File: config.mk
export PLATFORM = ihp-sg13g2
export DESIGN_NAME = arbitro_mux_l1
export DESIGN_NICKNAME = d
export VERILOG_FILES = /design/src/rtl/arbitro_mux_l1_pkg.sv /design/src/rtl/arbitro_mux_l1_fifo.sv /design/src/rtl/arbitro_mux_l1.sv
export SDC_FILE = /design/constraint.sdc
export NUM_CORES = 1
export LEC_CHECK = 0
export ABC_AREA = 1
export BUFFER_PORTS_ARGS = -buffer_cell sg13g2_buf_1
export CAP_MARGIN = 25
export CORE_MARGIN = 35
export CORE_UTILIZATION = 35
export CTS_BUF_LIST = sg13g2_buf_4
export CTS_CLUSTER_DIAMETER = 30
export CTS_CLUSTER_SIZE = 6
export DETAILED_ROUTE_END_ITERATION = 8
export GPL_TIMING_DRIVEN = 0
export PLACE_DENSITY_LB_ADDON = 0.08
export SYNTH_ARGS = -nofsm -noshare
export SYNTH_HDL_FRONTEND = slang
export SYNTH_SLANG_ARGS = --single-unit
File: constraint.sdc
create_clock -name clk_2f -period 1.2 [get_ports clk_2f]
set_input_delay 0.18 -clock clk_2f [delete_from_list [all_inputs] [get_ports clk_2f]]
set_output_delay 0.18 -clock clk_2f [all_outputs]
set_load 0.02 [all_outputs]
File: src/rtl/arbitro_mux_l1_pkg.sv
// Shared definitions for the layer-1 round-robin byte scheduler.
// Lane encoding and arbiter state types.
package arbitro_mux_l1_pkg;

  localparam int DATA_WIDTH_DEF = 8;

  localparam logic LANE_0 = 1'b0;
  localparam logic LANE_1 = 1'b1;

  typedef enum logic {
    LAST0 = 1'b0,
    LAST1 = 1'b1
  } last_t;

  // Pretend lane 1 went last so lane 0 wins the first tie.
  localparam last_t LAST_RST = LAST1;

endpackage

File: src/rtl/arbitro_mux_l1_fifo.sv
// Per-lane byte FIFO with head-of-queue output.
// Full/empty decode straight from the registered count.
module fifo_lane #(
  parameter int DATA_WIDTH = 8,
  parameter int FIFO_DEPTH = 4,
  parameter int ADDR_WIDTH = 2
) (
  input  logic                  clk,
  input  logic                  rst,
  input  logic                  push,
  input  logic                  pop,
  input  logic [DATA_WIDTH-1:0] din,
  output logic [DATA_WIDTH-1:0] dout,
  output logic                  full,
  output logic                  empty,
  output logic [ADDR_WIDTH:0]   count
);

  logic [DATA_WIDTH-1:0] r_mem [FIFO_DEPTH];
  logic [ADDR_WIDTH-1:0] r_wptr;
  logic [ADDR_WIDTH-1:0] r_rptr;
  logic [ADDR_WIDTH:0]   r_count;
  logic                  w_push;
  logic                  w_pop;

  assign full  = (r_count == (ADDR_WIDTH+1)'(FIFO_DEPTH));
  assign empty = (r_count == '0);
  assign count = r_count;
  assign dout  = r_mem[r_rptr];

  assign w_push = push & ~full;
  assign w_pop  = pop & ~empty;

  always_ff @(posedge clk) begin
    if (w_push) r_mem[r_wptr] <= din;
  end

  always_ff @(posedge clk) begin
    if (rst) begin
      r_wptr  <= '0;
      r_rptr  <= '0;
      r_count <= '0;
    end else begin
      if (w_push) r_wptr <= r_wptr + 1'b1;
      if (w_pop)  r_rptr <= r_rptr + 1'b1;
      unique case ({w_push, w_pop})
        2'b10:   r_count <= r_count + 1'b1;
        2'b01:   r_count <= r_count - 1'b1;
        default: r_count <= r_count;
      endcase
    end
  end

endmodule

File: src/rtl/arbitro_mux_l1.sv
// Work-conserving two-lane round-robin byte scheduler.
// One registered grant per clk_2f cycle into data_00.
module arbitro_mux_l1
  import arbitro_mux_l1_pkg::*;
#(
  parameter int DATA_WIDTH = DATA_WIDTH_DEF,
  parameter int FIFO_DEPTH = 4,
  parameter int ADDR_WIDTH = 2
) (
  input  logic                  clk_2f,
  input  logic                  reset,
  input  logic [DATA_WIDTH-1:0] data_0,
  input  logic                  valid_0,
  output logic                  full_0,
  input  logic [DATA_WIDTH-1:0] data_1,
  input  logic                  valid_1,
  output logic                  full_1,
  input  logic                  pause_00,
  output logic [DATA_WIDTH-1:0] data_00,
  output logic                  valid_00,
  output logic                  lane_00,
  output logic                  overflow
);

  logic [DATA_WIDTH-1:0] w_dout0;
  logic [DATA_WIDTH-1:0] w_dout1;
  logic [ADDR_WIDTH:0]   w_cnt0;
  logic [ADDR_WIDTH:0]   w_cnt1;
  logic w_full0, w_full1;
  logic w_empty0, w_empty1;
  logic w_ne0, w_ne1;
  logic w_push0, w_push1;
  logic w_pop0, w_pop1;
  logic w_gnt, w_lane;

  last_t                 r_last;
  logic [DATA_WIDTH-1:0] r_data;
  logic                  r_valid;
  logic                  r_lane;
  logic                  r_ovf;

  assign w_ne0   = (w_cnt0 != '0);
  assign w_ne1   = (w_cnt1 != '0);
  assign w_push0 = valid_0 & ~w_full0;
  assign w_push1 = valid_1 & ~w_full1;
  assign w_pop0  = w_gnt & (w_lane == LANE_0) & ~w_empty0;
  assign w_pop1  = w_gnt & (w_lane == LANE_1) & ~w_empty1;

  fifo_lane #(
    .DATA_WIDTH(DATA_WIDTH),
    .FIFO_DEPTH(FIFO_DEPTH),
    .ADDR_WIDTH(ADDR_WIDTH)
  ) u_fifo0 (
    .clk  (clk_2f),
    .rst  (reset),
    .push (w_push0),
    .pop  (w_pop0),
    .din  (data_0),
    .dout (w_dout0),
    .full (w_full0),
    .empty(w_empty0),
    .count(w_cnt0)
  );

  fifo_lane #(
    .DATA_WIDTH(DATA_WIDTH),
    .FIFO_DEPTH(FIFO_DEPTH),
    .ADDR_WIDTH(ADDR_WIDTH)
  ) u_fifo1 (
    .clk  (clk_2f),
    .rst  (reset),
    .push (w_push1),
    .pop  (w_pop1),
    .din  (data_1),
    .dout (w_dout1),
    .full (w_full1),
    .empty(w_empty1),
    .count(w_cnt1)
  );

  always_comb begin
    w_gnt  = 1'b0;
    w_lane = LANE_0;
    if (!pause_00) begin
      unique case (1'b1)
        (w_ne0 & w_ne1): begin
          w_gnt  = 1'b1;
          w_lane = (r_last == LAST1) ? LANE_0 : LANE_1;
        end
        (w_ne0 & ~w_ne1): begin
          w_gnt  = 1'b1;
          w_lane = LANE_0;
        end
        (~w_ne0 & w_ne1): begin
          w_gnt  = 1'b1;
          w_lane = LANE_1;
        end
        default: begin
          w_gnt  = 1'b0;
          w_lane = LANE_0;
        end
      endcase
    end
  end

  always_ff @(posedge clk_2f) begin
    if (reset) begin
      r_last  <= LAST_RST;
      r_data  <= '0;
      r_valid <= 1'b0;
      r_lane  <= LANE_0;
      r_ovf   <= 1'b0;
    end else begin
      r_valid <= w_gnt;
      if (w_gnt) begin
        r_data <= (w_lane == LANE_1) ? w_dout1 : w_dout0;
        r_lane <= w_lane;
        r_last <= last_t'(w_lane);
      end
      if ((valid_0 & w_full0) | (valid_1 & w_full1))
        r_ovf <= 1'b1;
    end
  end

  assign full_0   = w_full0;
  assign full_1   = w_full1;
  assign data_00  = r_data;
  assign valid_00 = r_valid;
  assign lane_00  = r_lane;
  assign overflow = r_ovf;

endmodule
Word-level counts from Yosys, hierarchy flattened:

Memory sizes are Yosys's and may differ from the RTL's. A register that Yosys moved wholly into a read port is not among the register bits.
Index checks and enable logic that the tools add are counted.

* bits in writable memories: 64
* word-level logic and storage cells: 73
* input bits: 21
* memories kept: 2
* flip-flop bits (word level): 26

Memories
* u_fifo0.r_mem: words 4, bits a word 8, rd ports 1, clocked after Yosys merged registers in 1, wr ports 1, RTL line arbitro_mux_l1_fifo.sv:19 `logic [DATA_WIDTH-1:0] r_mem [FIFO_DEPTH];`
* u_fifo1.r_mem: words 4, bits a word 8, rd ports 1, clocked after Yosys merged registers in 1, wr ports 1, RTL line arbitro_mux_l1_fifo.sv:19

* reductions and logical operators: 7
* bitwise logic cells: 23
* add/sub/neg operators: 8
* muxes and demuxes: 16
* equality and inequality tests: 6

Operators by type and width (number)
* $and A1 B1 Y1: 15
* $pmux W3 S2: 2
* $add A2 B1 Y2 const B: 4
* $mux W1: 8
* $mux W2: 4
* $mux W8: 1
* $not A1 Y1: 7
* $add A3 B1 Y3 const B: 2
* $eq A3 B3 Y1 const B: 2
* $logic_not A3 Y1: 2
* $reduce_bool A3 Y1: 2
* $sub A3 B1 Y3 const B: 2
* $eq A2 B1 Y1 const B: 2
* $eq A2 B2 Y1 const B: 2
* $reduce_bool A2 Y1: 2
* $reduce_or A3 Y1: 1
* $pmux W1 S2: 1
* $or A1 B1 Y1: 1

Depth between registers and ports, before layout:

Gate-level depths: netlist (run 1).

* word-level depth: 11
* depth in mapped cells: 10

Modules after synthesis:

A second synthesis (run 1) with hierarchy kept.

* cell total of the unflattened synthesis: 537
* area total of the unflattened synthesis: 8489.0 um^2

Modules (own cells, without submodules)
* fifo_lane: area an instance 3541.4 um^2, sequential area each 2008.5 um^2, cells each 219, instances 2
* arbitro_mux_l1: area an instance 1406.2 um^2, sequential area each 587.9 um^2, cells each 99, instances 1

Worst setup path after synthesis (run 1):

No wires, ideal clock.

* path type: register to register
* from: reg u_fifo1.r_count[0], in the netlist u_fifo1.count[0]
* to: mem u_fifo1.r_mem[0][0]
* arrival: 859 ps
* path slack: 214 ps
* path buffers: 2
* library setup time: 127 ps
* cell stages (with the launch flop): 9
* period minus slack after synthesis: 986 ps
* cells stage by stage: dfrbpq_1 nor2_2 nand2_1 inv_2 nor2_2 nand3_1 buf_2 buf_4 o21ai_1

* longest elaborated chain between the ends: 6

Ends and longest elaborated chain
* start, declared: RTL line arbitro_mux_l1_fifo.sv:22 `logic [ADDR_WIDTH:0] r_count;`
* start signal, assigned: RTL line arbitro_mux_l1_fifo.sv:47 `2'b10: r_count <= r_count + 1'b1;`
* start signal, assigned: RTL line arbitro_mux_l1_fifo.sv:48 `2'b01: r_count <= r_count - 1'b1;`
* start signal, assigned: RTL line arbitro_mux_l1_fifo.sv:49 `default: r_count <= r_count;`
* $eq A3 B3 Y1 (*): RTL line arbitro_mux_l1_fifo.sv:26 `assign full = (r_count == (ADDR_WIDTH+1)'(FIFO_DEPTH));`
* via full_1: RTL line arbitro_mux_l1.sv:17 `output logic full_1,`
* $not A1 Y1 (*): RTL line arbitro_mux_l1_fifo.sv:31, arbitro_mux_l1.sv:45
* $and A1 B1 Y1: RTL line arbitro_mux_l1.sv:45 `assign w_push1 = valid_1 & ~w_full1;`
* $and A1 B1 Y1 (*): RTL line arbitro_mux_l1_fifo.sv:31 `assign w_push = push & ~full;`
* $mux W1 (*): RTL line arbitro_mux_l1_fifo.sv:35 `if (w_push) r_mem[r_wptr] <= din;`
* $mux W1 (not written as such) (*): RTL line arbitro_mux_l1_fifo.sv:35
* end, declared: RTL line arbitro_mux_l1_fifo.sv:19

Mark *: on every way through the listed nets, which the timed path passes. The rest lies on a longest branch.

Worst setup path after layout (run 1):

* from: reg u_fifo0.r_count[0], in the netlist u_fifo0.count[0]
* to: reg u_fifo1.r_count[0], in the netlist u_fifo1.count[0]

* longest elaborated chain between the ends: 11
* elaborated cells between the ends (all ways): 17

Ends and longest elaborated chain
* start, declared: RTL line arbitro_mux_l1_fifo.sv:22
* start signal, assigned: RTL line arbitro_mux_l1_fifo.sv:47
* start signal, assigned: RTL line arbitro_mux_l1_fifo.sv:48
* start signal, assigned: RTL line arbitro_mux_l1_fifo.sv:49
* $reduce_bool A3 Y1 (*): RTL line arbitro_mux_l1.sv:42 `assign w_ne0 = (w_cnt0 != '0);`
* $not A1 Y1: RTL line arbitro_mux_l1.sv:94 `(~w_ne0 & w_ne1): begin`
* $and A1 B1 Y1: RTL line arbitro_mux_l1.sv:94
* $reduce_or A3 Y1 (no source line)
* $mux W1: RTL line arbitro_mux_l1.sv:85 `unique case (1'b1)`
* $mux W1: RTL line arbitro_mux_l1.sv:84 `if (!pause_00) begin`
* $and A1 B1 Y1 (*) (2 in series): RTL line arbitro_mux_l1.sv:47 `assign w_pop1 = w_gnt & (w_lane == LANE_1) & ~w_empty1;`
* $and A1 B1 Y1 (*): RTL line arbitro_mux_l1_fifo.sv:32 `assign w_pop = pop & ~empty;`
* $eq A2 B1 Y1 / $eq A2 B2 Y1 (equally long branches): RTL line arbitro_mux_l1_fifo.sv:46 `unique case ({w_push, w_pop})`
* $pmux W3 S2 / $reduce_bool A2 Y1 (equally long branches)

Mark *: on every way between the ends. The rest lies on a longest branch, timed or not.
A chain may end at the register's enable or synchronous reset.

==> results of run 1 <==
-- state kept, by name, summed over array words and instances, names as in the netlist, named ones only --
name	flops
u_fifo0.r_mem	32
u_fifo1.r_mem	32
data_00	8
u_fifo0.count	3
u_fifo1.count	3
u_fifo0.r_rptr	2
u_fifo0.r_wptr	2
u_fifo1.r_rptr	2
u_fifo1.r_wptr	2
lane_00	1
overflow	1
r_last	1
valid_00	1
-- stage by stage --
stage	TNS [ns]	utilization, %	instances
2_1_floorplan	0	-	594
3_3_place_gp	0	40.31	627
3_5_place_dp	-8.149	40.95	647
4_1_cts	0	42.85	677
5_1_grt	-0.1266	44.34	701
6_report	0	44.34	701
-- worst register-to-register path: cells and delay by family (launching register included) --
kind                   cells  stage delay [ns]
AOI/OAI and AO/OA          2             0.16
buffers and inverters      2             0.19
DFF                        1             0.20
and+or+nand+nor            6             0.49
-- routing by layer --
| metal | track usage, % | vias up | part of all wire, % |
|---|---|---|---|
| Metal1 | - | 2028 | - |
| Metal2 | 10.34 | 1616 | 50 |
| Metal3 | 8.489 | 35 | 49 |
| Metal4 | 0 | 0 | 1.5 |
| Metal5 | 0 | - | 0 |
-- worst max path at each step --
stage,startpoint,to,slack [ns],cells after the start
CTS,u_fifo0.count[0],u_fifo1.count[0],0.008,10
floorplan,u_fifo1.count[0],u_fifo1.r_mem[0][0],0.21,8
detailed placement,u_fifo0.count[0],u_fifo0.r_mem[2][7],-0.21,10
finish,u_fifo0.count[0],u_fifo1.count[0],0.04,10
global route,u_fifo0.count[0],u_fifo1.count[0],-0.04,10
global placement,flop,data_00[4],0.002,7
-- cells in the mapped netlist --
master	number
a21o_1	7
a21oi_1	43
a22oi_1	2
and2_1	2
and3_1	1
buf_1	8
buf_2	3
buf_4	8
buf_8	4
dfrbpq_1	94
inv_1	53
inv_2	3
mux2_1	7
nand2_1	100
nand2_2	10
nand2b_1	1
nand3_1	24
nand4_1	1
nor2_1	14
nor2_2	7
nor2b_1	1
nor2b_2	2
nor3_1	10
nor3_2	1
o21ai_1	93
tiehi	1
xor2_1	1
-- power by group through the flow --
stage          clock network (mW)  registers [mW]  logic (mW)
2_1_floorplan                   0            6.25        1.58
3_3_place_gp                    0            6.27        2.23
3_5_place_dp                    0            6.30        2.32
4_1_cts                      1.25            6.24        2.43
5_1_grt                      1.35            6.35        2.96
6_report                     1.19            6.26        2.61
-- logic make-up after synthesis --
kind of cell	synth area share, %
AND/OR/NAND/NOR	17.50
flip-flops	56.66
other	0.08931
multiplexers	1.563
buffers and inverters	7.457
AO/OA/AOI/OAI	16.54
XOR/XNOR	0.1786
-- layout make-up --
class                           instances  area, um^2
Clock inverter                          2       10.89
Clock buffer                           17       246.8
Inverter                               56       324.8
Buffer                                 21       332.0
Tie cell                               94       682.2
Multi-Input combinational cell        327        2943
Sequential cell                        94        4610
Fill cell                            1437       12480
Timing Repair Buffer                   90       796.5
-- repair_timing --
item,4_1_cts,5_1_grt
pin swaps,8,17
gates resized for setup,22,32
endpoints found under the setup margin,62,64
setup buffers,11,27
hold buffers,0,0
==> impl_metrics.tcl, run 1 <==
set metrics [dict create \
    status "finished with violations" \
    violations "fanout limit" \
    drtIter0Drc 136 \
    crit_type "flop to flop" \
    cts_buffers 17 \
    holdCritPathClass "primary input to flop" \
    ys_warn_count 1 \
    worst_pin_slew_ns 0.2222 \
    placed_area_mm2 0.009186 \
    ys_seq_elements 94 \
    grt_max_degree 17 \
    worstReg2RegEnd "u_fifo1.count[0]" \
    cp_max_fo 6 \
    worstReg2RegStart "u_fifo0.count[0]" \
    max_slew_margin_pct 91.14 \
    synth_area_leaders "dfrbpq_1 (57%), o21ai_1 (10%), nand2_1 (8.9%)" \
    cap_violations 0 \
    critical-path-max-stage-delay_ns 0.20 \
    grt_use_total_pct 4.668 \
    cts_tree "done" \
    synth_area_leader_cell "dfrbpq_1" \
    cp-start-kind "flop" \
    path_delay_family "simple AND/OR/NAND/NOR gates" \
    ant_nets 0 \
    drv_slew 0 \
    gp_congestion 0.4907 \
    period_needed_ns 1.163 \
    fmax_ghz 0.8598 \
    taps 0 \
    end_kind "flop" \
    syn_inst 501 \
    coreArea_mm2 0.02243 \
    p_switching_mw 2.593 \
    die_w_um 222.4 \
    r2r_setup_slack_ns 0.04 \
    clock_skew_ns 0.004498 \
    cp_cell_sequence "nor2_2 > nand2_2 > nand2_2 > nand2_2 > buf_8 > buf_16 > nand2_2 > nor2b_2 > o21ai_1 > a21oi_1" \
    worst-path-buf-inv 2 \
    cts_buffer_depth 2 \
    p_leak_nw 811.3 \
    htree_levels 4 \
    grt_pass1_vias 3843 \
    drv_fanout 1 \
    min-delay-start "data_1[7]" \
    fin_area_mm2 0.009947 \
    via_per_inst 5.248 \
    worstSkewPairLatency_ns 0.30 \
    clockRootBuffer "buf_4" \
    rsz0062_at_grt "yes" \
    vias 3679 \
    power_frac_comb_pct 25.9 \
    cpMostUsedCell "nand2_2" \
    wl_metal3_um 8195 \
    clkPwrFrac_pct 11.8 \
    synth_top_area_share_pct 56.66 \
    drc_errors 0 \
    metal4WireLength_um 249 \
    syn2layout_area_growth_pct 22.39 \
    grt_pass1_wl_um 25600 \
    die-area_mm2 0.04945 \
    mostFrequentLayoutCell "nand2_1" \
    whs_ns 0.1012 \
    fin_ws_ns 0.03700 \
    routed_wl_um 16840 \
    portBuffers 33 \
    num_rows 39 \
    drt-pass1-iter-count 4 \
    powerDensity_mw_per_mm2 1011 \
    critPathSlowestCell "dfrbpq_2" \
    layout.nets 722 \
    ir_worst_vdd_mv 24.84 \
    setup-violations-final 0 \
    place.detailed.hpwl_um 12880 \
    seqPwrFrac_pct 62.2 \
    wl_metal2_um 8396 \
    switching_share_pct 25.77 \
    diodes 0 \
    die-height_um 222.4 \
    synth.avg_cell_area_um2 16.22 \
    holdPathStages 3 \
    min_to "u_fifo1.r_mem[1][7]" \
    drive_gt1_share_pct 12.84 \
    cp.required_ns 1.38 \
    intPower_mw 7.467 \
    syn_area_mm2 0.008127 \
    synth_seq_area_share_pct 56.66 \
    clkTransAtPathRegs_ns 0.05 \
    rr_worst_depth 10 \
    cp.arrival_ns 1.34 \
    antenna_found_initial 0 \
    final_cell_mix "nand2_1 (97), tiehi (94), o21ai_1 (93)" \
    grt.overflow.total 0 \
    place_ws_ns -0.2077 \
    synth_cell_types 27 \
    hold_viol 0 \
    p_total_mw 10.06 \
    fin_crit_sh_pct 96.92 \
    io_pins 34 \
    initial_utilization_pct 36.23 \
    wl_per_cell_um 24.02 \
    clkSinkCount 94 \
]
No activity file was read; power rests on OpenSTA's default activity.
==> run 2, diff against run 1 <==
--- a/config.mk
+++ b/config.mk
@@ -6,7 +6,7 @@
 export NUM_CORES = 1
 export LEC_CHECK = 0
 export ABC_AREA = 1
-export BUFFER_PORTS_ARGS = -buffer_cell sg13g2_buf_1
+export BUFFER_PORTS_ARGS = -buffer_cell sg13g2_buf_2
 export CAP_MARGIN = 25
 export CORE_MARGIN = 35
 export CORE_UTILIZATION = 35
==> impl_metrics.tcl, run 2 (synthesized netlist as in run 1, its figures left out) <==
set metrics [dict create \
    grt.overflow.total 0 \
    ant_nets 0 \
    cp_max_fo 4 \
    fin_ws_ns 0.03350 \
    grt_max_degree 17 \
    end_kind "flop" \
    worst_pin_slew_ns 0.2179 \
    drc_errors 0 \
    final_util_pct 44.48 \
    cpMostUsedCell "nand2_2" \
    io_pins 34 \
    violations "fanout limit" \
    worstSkewPairLatency_ns 0.30 \
    cp_cell_sequence "nor2_2 > nand2_2 > nand2_2 > nand2_2 > buf_1 > buf_1 > nand2_2 > nand2_2 > and2_1 > nand2_1 > nand2_1 > nor2_1" \
    max_slew_margin_pct 91.31 \
    cp-start-kind "flop" \
    hold_viol 0 \
    critical-path-max-stage-delay_ns 0.20 \
    fin_area_mm2 0.009977 \
    placed_area_mm2 0.009246 \
    htree_levels 4 \
    num_rows 39 \
    routed_wl_um 16900 \
    grt_pass1_wl_um 25830 \
    setup-violations-final 0 \
    grt_use_total_pct 4.695 \
    hold_buffers 0 \
    drtIter0Drc 144 \
    p_leak_nw 818.3 \
    die-area_mm2 0.04945 \
    cp.arrival_ns 1.35 \
    diodes 0 \
    rsz0062_at_grt "yes" \
    initial_utilization_pct 36.23 \
    mostFrequentLayoutCell "nand2_1" \
    wl_metal2_um 8393 \
    fin_crit_sh_pct 97.21 \
    ir_worst_vdd_mv 8.428 \
    syn2layout_area_growth_pct 22.77 \
    gp_congestion 0.4911 \
    critPathSlowestCell "dfrbpq_2" \
    whs_ns 0.07309 \
    drive_gt1_share_pct 17.07 \
    taps 0 \
    wl_metal3_um 8283 \
    clockRootBuffer "buf_4" \
    cp.required_ns 1.38 \
    period_needed_ns 1.166 \
    clkTransAtPathRegs_ns 0.05 \
    clock_skew_ns 0.005245 \
    grt_pass1_vias 3961 \
    final_cell_mix "nand2_1 (98), tiehi (94), o21ai_1 (93)" \
    drt-pass1-iter-count 4 \
    via_per_inst 5.264 \
    place.detailed.hpwl_um 12870 \
    die-height_um 222.4 \
    place_ws_ns -0.2091 \
    holdCritPathClass "primary input to flop" \
    cts_tree "done" \
    drv_fanout 1 \
    holdPathStages 2 \
    status "finished with violations" \
    clkSinkCount 94 \
    coreArea_mm2 0.02243 \
    antenna_found_initial 0 \
    wl_per_cell_um 24.24 \
    die_w_um 222.4 \
    crit_type "flop to flop" \
    powerDensity_mw_per_mm2 1014 \
    vias 3669 \
    fmax_ghz 0.8573 \
    drv_slew 0 \
    cap_violations 0 \
    cts_buffer_depth 2 \
    metal4WireLength_um 221 \
    portBuffers 33 \
    cts_buffers 17 \
    rr_worst_depth 12 \
    nFillCells 1410 \
    layout.nets 718 \
]
run 2: cell count changes in the layout (fill, tap and decap cells not counted), sizes merged:
| cell | delta |
|---|---|
| buf | -4 |
run 2: timing repair:
action                     in CTS  in global routing
pin swaps                       7                 15
resized for setup              22                 29
setup buffers                  11                 22
cloned                          0                  0
setup endpoints to repair      62                 57
run 2: power by group:
group	internal, mW	total (mW)	switching [mW]
sequential	5.84	6.26	0.424
clock	0.522	1.20	0.682
combinational	1.15	2.65	1.50
total	7.51	10.1	2.61
run 2: worst max-delay path: cells and delay by family (launching register included):
family / cells / cell delay (ns)
buf+inv: 2 / 0.16
flops: 1 / 0.20
simple gates: 10 / 0.70
run 2: layout make-up:
type | instances | area, um^2 | share of cell area (%)
plain buffers | 21 | 330.2 | 3.310
repair buffers | 86 | 841.9 | 8.438
multi-input cells | 327 | 2936 | 29.42
flip-flops and latches | 94 | 4612 | 46.23
inverters | 56 | 317.5 | 3.182
clock inverters | 2 | 10.89 | 0.1091
tie cells | 94 | 682.2 | 6.838
clock buffers | 17 | 246.8 | 2.473
run 2: final timing paths:
kind	start	to	slack, ns
setup reg to reg	u_fifo0.count[1]	u_fifo0.count[0]	0.03
setup / recovery	u_fifo0.count[1]	u_fifo0.count[0]	0.03
hold / removal	reset	u_fifo0.r_rptr[0]	0.07
hold reg to reg	u_fifo1.r_mem[3][7]	u_fifo1.r_mem[3][7]	0.29
run 2: routing by layer:
layer / vias to the layer above / track usage, % / part of all wire [%]
Metal5: - / 0 / 0
Metal4: 0 / 0.07062 / 1.3
Metal3: 31 / 8.734 / 49
Metal2: 1613 / 10.08 / 50
Metal1: 2025 / - / -
run 2: through the flow:
| stage | power (mW) | std cells | setup TNS, ns |
|---|---|---|---|
| after floorplan | 7.827 | 594 | 0 |
| after CTS | 9.982 | 677 | 0 |
| final | 10.12 | 697 | 0 |
| after detailed placement | 8.664 | 647 | -7.744 |
| after global routing | 10.72 | 697 | -0.2580 |
| after global placement | 8.534 | 627 | 0 |
==> run 3, diff against run 2 <==
--- a/config.mk
+++ b/config.mk
@@ -6,7 +6,6 @@
 export NUM_CORES = 1
 export LEC_CHECK = 0
 export ABC_AREA = 1
-export BUFFER_PORTS_ARGS = -buffer_cell sg13g2_buf_2
 export CAP_MARGIN = 25
 export CORE_MARGIN = 35
 export CORE_UTILIZATION = 35
@@ -14,6 +13,7 @@
 export CTS_CLUSTER_DIAMETER = 30
 export CTS_CLUSTER_SIZE = 6
 export DETAILED_ROUTE_END_ITERATION = 8
+export DONT_BUFFER_PORTS = 1
 export GPL_TIMING_DRIVEN = 0
 export PLACE_DENSITY_LB_ADDON = 0.08
 export SYNTH_ARGS = -nofsm -noshare
==> constraint.sdc (replaced) <==
create_clock -name clk_2f -period 1.2 [get_ports clk_2f]
set_input_delay 0 -clock clk_2f [delete_from_list [all_inputs] [get_ports clk_2f]]
set_output_delay 0 -clock clk_2f [all_outputs]
set_load 0.02 [all_outputs]
==> impl_metrics.tcl, run 3 (synthesized netlist as in run 1, its figures left out) <==
set metrics [dict create \
    min-delay-start "valid_1" \
    drtIter0Drc 123 \
    final_cell_mix "nand2_1 (96), tiehi (94), o21ai_1 (93)" \
    p_leak_nw 819.4 \
    vias 3635 \
    holdCritPathClass "primary input to flop" \
    setup_tns_ns 0 \
    status "finished with violations" \
    htree_levels 4 \
    coreArea_mm2 0.02243 \
    gp_congestion 0.4903 \
    holdPathStages 5 \
    fmax_ghz 0.8787 \
    hold_viol 0 \
    via_per_inst 5.361 \
    worstReg2RegEnd "u_fifo1.count[0]" \
    crit_type "flop to flop" \
    fin_crit_sh_pct 94.83 \
    drc_errors 0 \
    clkTransAtPathRegs_ns 0.05 \
    cap_violations 0 \
    powerDensity_mw_per_mm2 1006 \
    metal4WireLength_um 210 \
    rr_worst_depth 10 \
    place_ws_ns -0.2311 \
    dp.cells 614 \
    drt-pass1-iter-count 4 \
    initial_utilization_pct 36.23 \
    clock_skew_ns 0.004607 \
    worstReg2RegStart "u_fifo0.count[0]" \
    p_total_mw 10.07 \
    die_w_um 222.4 \
    grt.overflow.total 0 \
    worstSetupStartpoint "u_fifo0.count[0]" \
    ir_worst_vdd_mv 14.77 \
    drive_gt1_share_pct 13.42 \
    ant_nets 0 \
    power_frac_comb_pct 25.0 \
    routed_wl_um 16820 \
    intPower_mw 7.468 \
    min_to "u_fifo1.r_wptr[1]" \
    wl_per_cell_um 24.81 \
    wl_metal2_um 8342 \
    max_slew_margin_pct 91.02 \
    cts_buffer_depth 2 \
    cp.required_ns 1.39 \
    portBuffers 0 \
    cts_tree "done" \
    die-area_mm2 0.04945 \
    seqPwrFrac_pct 63.0 \
    grt_pass1_wl_um 25680 \
    worst_pin_slew_ns 0.2253 \
    worstSkewPairLatency_ns 0.31 \
    antenna_found_initial 0 \
    instances_no_fill 678 \
    syn2layout_area_growth_pct 23.24 \
    wl_metal3_um 8268 \
    violations "fanout limit" \
    cp_max_fo 3 \
    period_needed_ns 1.138 \
    mostFrequentLayoutCell "nand2_1" \
    drv_slew 0 \
    num_rows 39 \
    grt_max_degree 17 \
    rsz0062_at_grt "yes" \
    cts_buffers 17 \
    end_kind "flop" \
    drv_fanout 1 \
    switching_share_pct 25.84 \
    place.detailed.hpwl_um 12590 \
    grt_pass1_vias 3934 \
    cp-start-kind "flop" \
    grt_use_total_pct 4.685 \
    layout.nets 699 \
    setup-violations-final 0 \
    diodes 0 \
    die-height_um 222.4 \
    clkPwrFrac_pct 12.0 \
    p_switching_mw 2.602 \
    clkSinkCount 94 \
    io_pins 34 \
    cp.arrival_ns 1.32 \
    fin_ws_ns 0.06201 \
    clockRootBuffer "buf_4" \
    taps 0 \
    r2r_setup_slack_ns 0.06 \
]
## run 3: cell types whose count changed in the layout (fill, tap and decap cells not counted), sizes merged
cell         change
dlygate4sd3     +20
buf             -39
## run 3: metal layers
| layer | track usage [%] | share of wire [%] |
|---|---|---|
| Metal5 | 0 | 0 |
| Metal4 | 0 | 1.2 |
| Metal3 | 8.545 | 49 |
| Metal2 | 10.35 | 50 |
## run 3: power by group through the flow
stage	clock network (mW)	registers, mW	logic [mW]
2_1_floorplan	0	6.25	1.58
5_1_grt	1.38	6.45	2.83
3_3_place_gp	0	6.41	2.02
3_5_place_dp	0	6.42	2.12
6_report	1.21	6.35	2.52
4_1_cts	1.25	6.37	2.27
## run 3: timing repair
item,in CTS,in global routing
resized for setup,25,31
pin swaps,9,8
endpoints found under the setup margin,62,48
hold buffers,20,0
setup buffers,10,15
hold endpoints to repair,90,0
## run 3: worst max path at each step
stage / slack, ns / endpoint / depth (start not counted)
2_1_floorplan: 0.21 / u_fifo1.r_mem[0][0] / 8
3_3_place_gp: -0.0006 / u_fifo1.r_mem[0][7] / 8
3_5_place_dp: -0.23 / u_fifo1.r_mem[0][7] / 10
4_1_cts: 0.0005 / u_fifo0.r_mem[1][7] / 9
5_1_grt: -0.03 / u_fifo1.count[0] / 10
6_report: 0.06 / u_fifo1.count[0] / 10
## run 3: cell type report
cell class	count	area, um^2
tie cells	94	682.2
inverters	56	323.0
fillers	1387	12420
clock inverters	2	10.89
multi-input cells	327	2948
flip-flops and latches	94	4614
plain buffers	23	342.9
clock buffers	17	246.8
repair buffers	65	847.3
## run 3: per-stage QoR
| stage | util [%] | cell area (um^2) | hold WS, ns |
|---|---|---|---|
| floorplan | - | 8802 | 0.05872 |
| finish | 44.65 | 10020 | 0.02979 |
| global placement | 39.24 | 8802 | 0.07104 |
| global route | 44.65 | 10020 | 0.009629 |
| CTS | 43.26 | 9703 | 0.006416 |
| detailed placement | 39.89 | 8947 | 0.07206 |
## run 3: worst max-delay path, stage by stage, from the launching register on
cell      delay [ns]
dfrbpq_2        0.20
nor2_2          0.11
nand2_2         0.09
nand2_2         0.04
nand2_2         0.09
buf_8           0.11
buf_16          0.07
nand2_2         0.03
nor2b_2         0.12
o21ai_1         0.08
a21oi_1         0.07
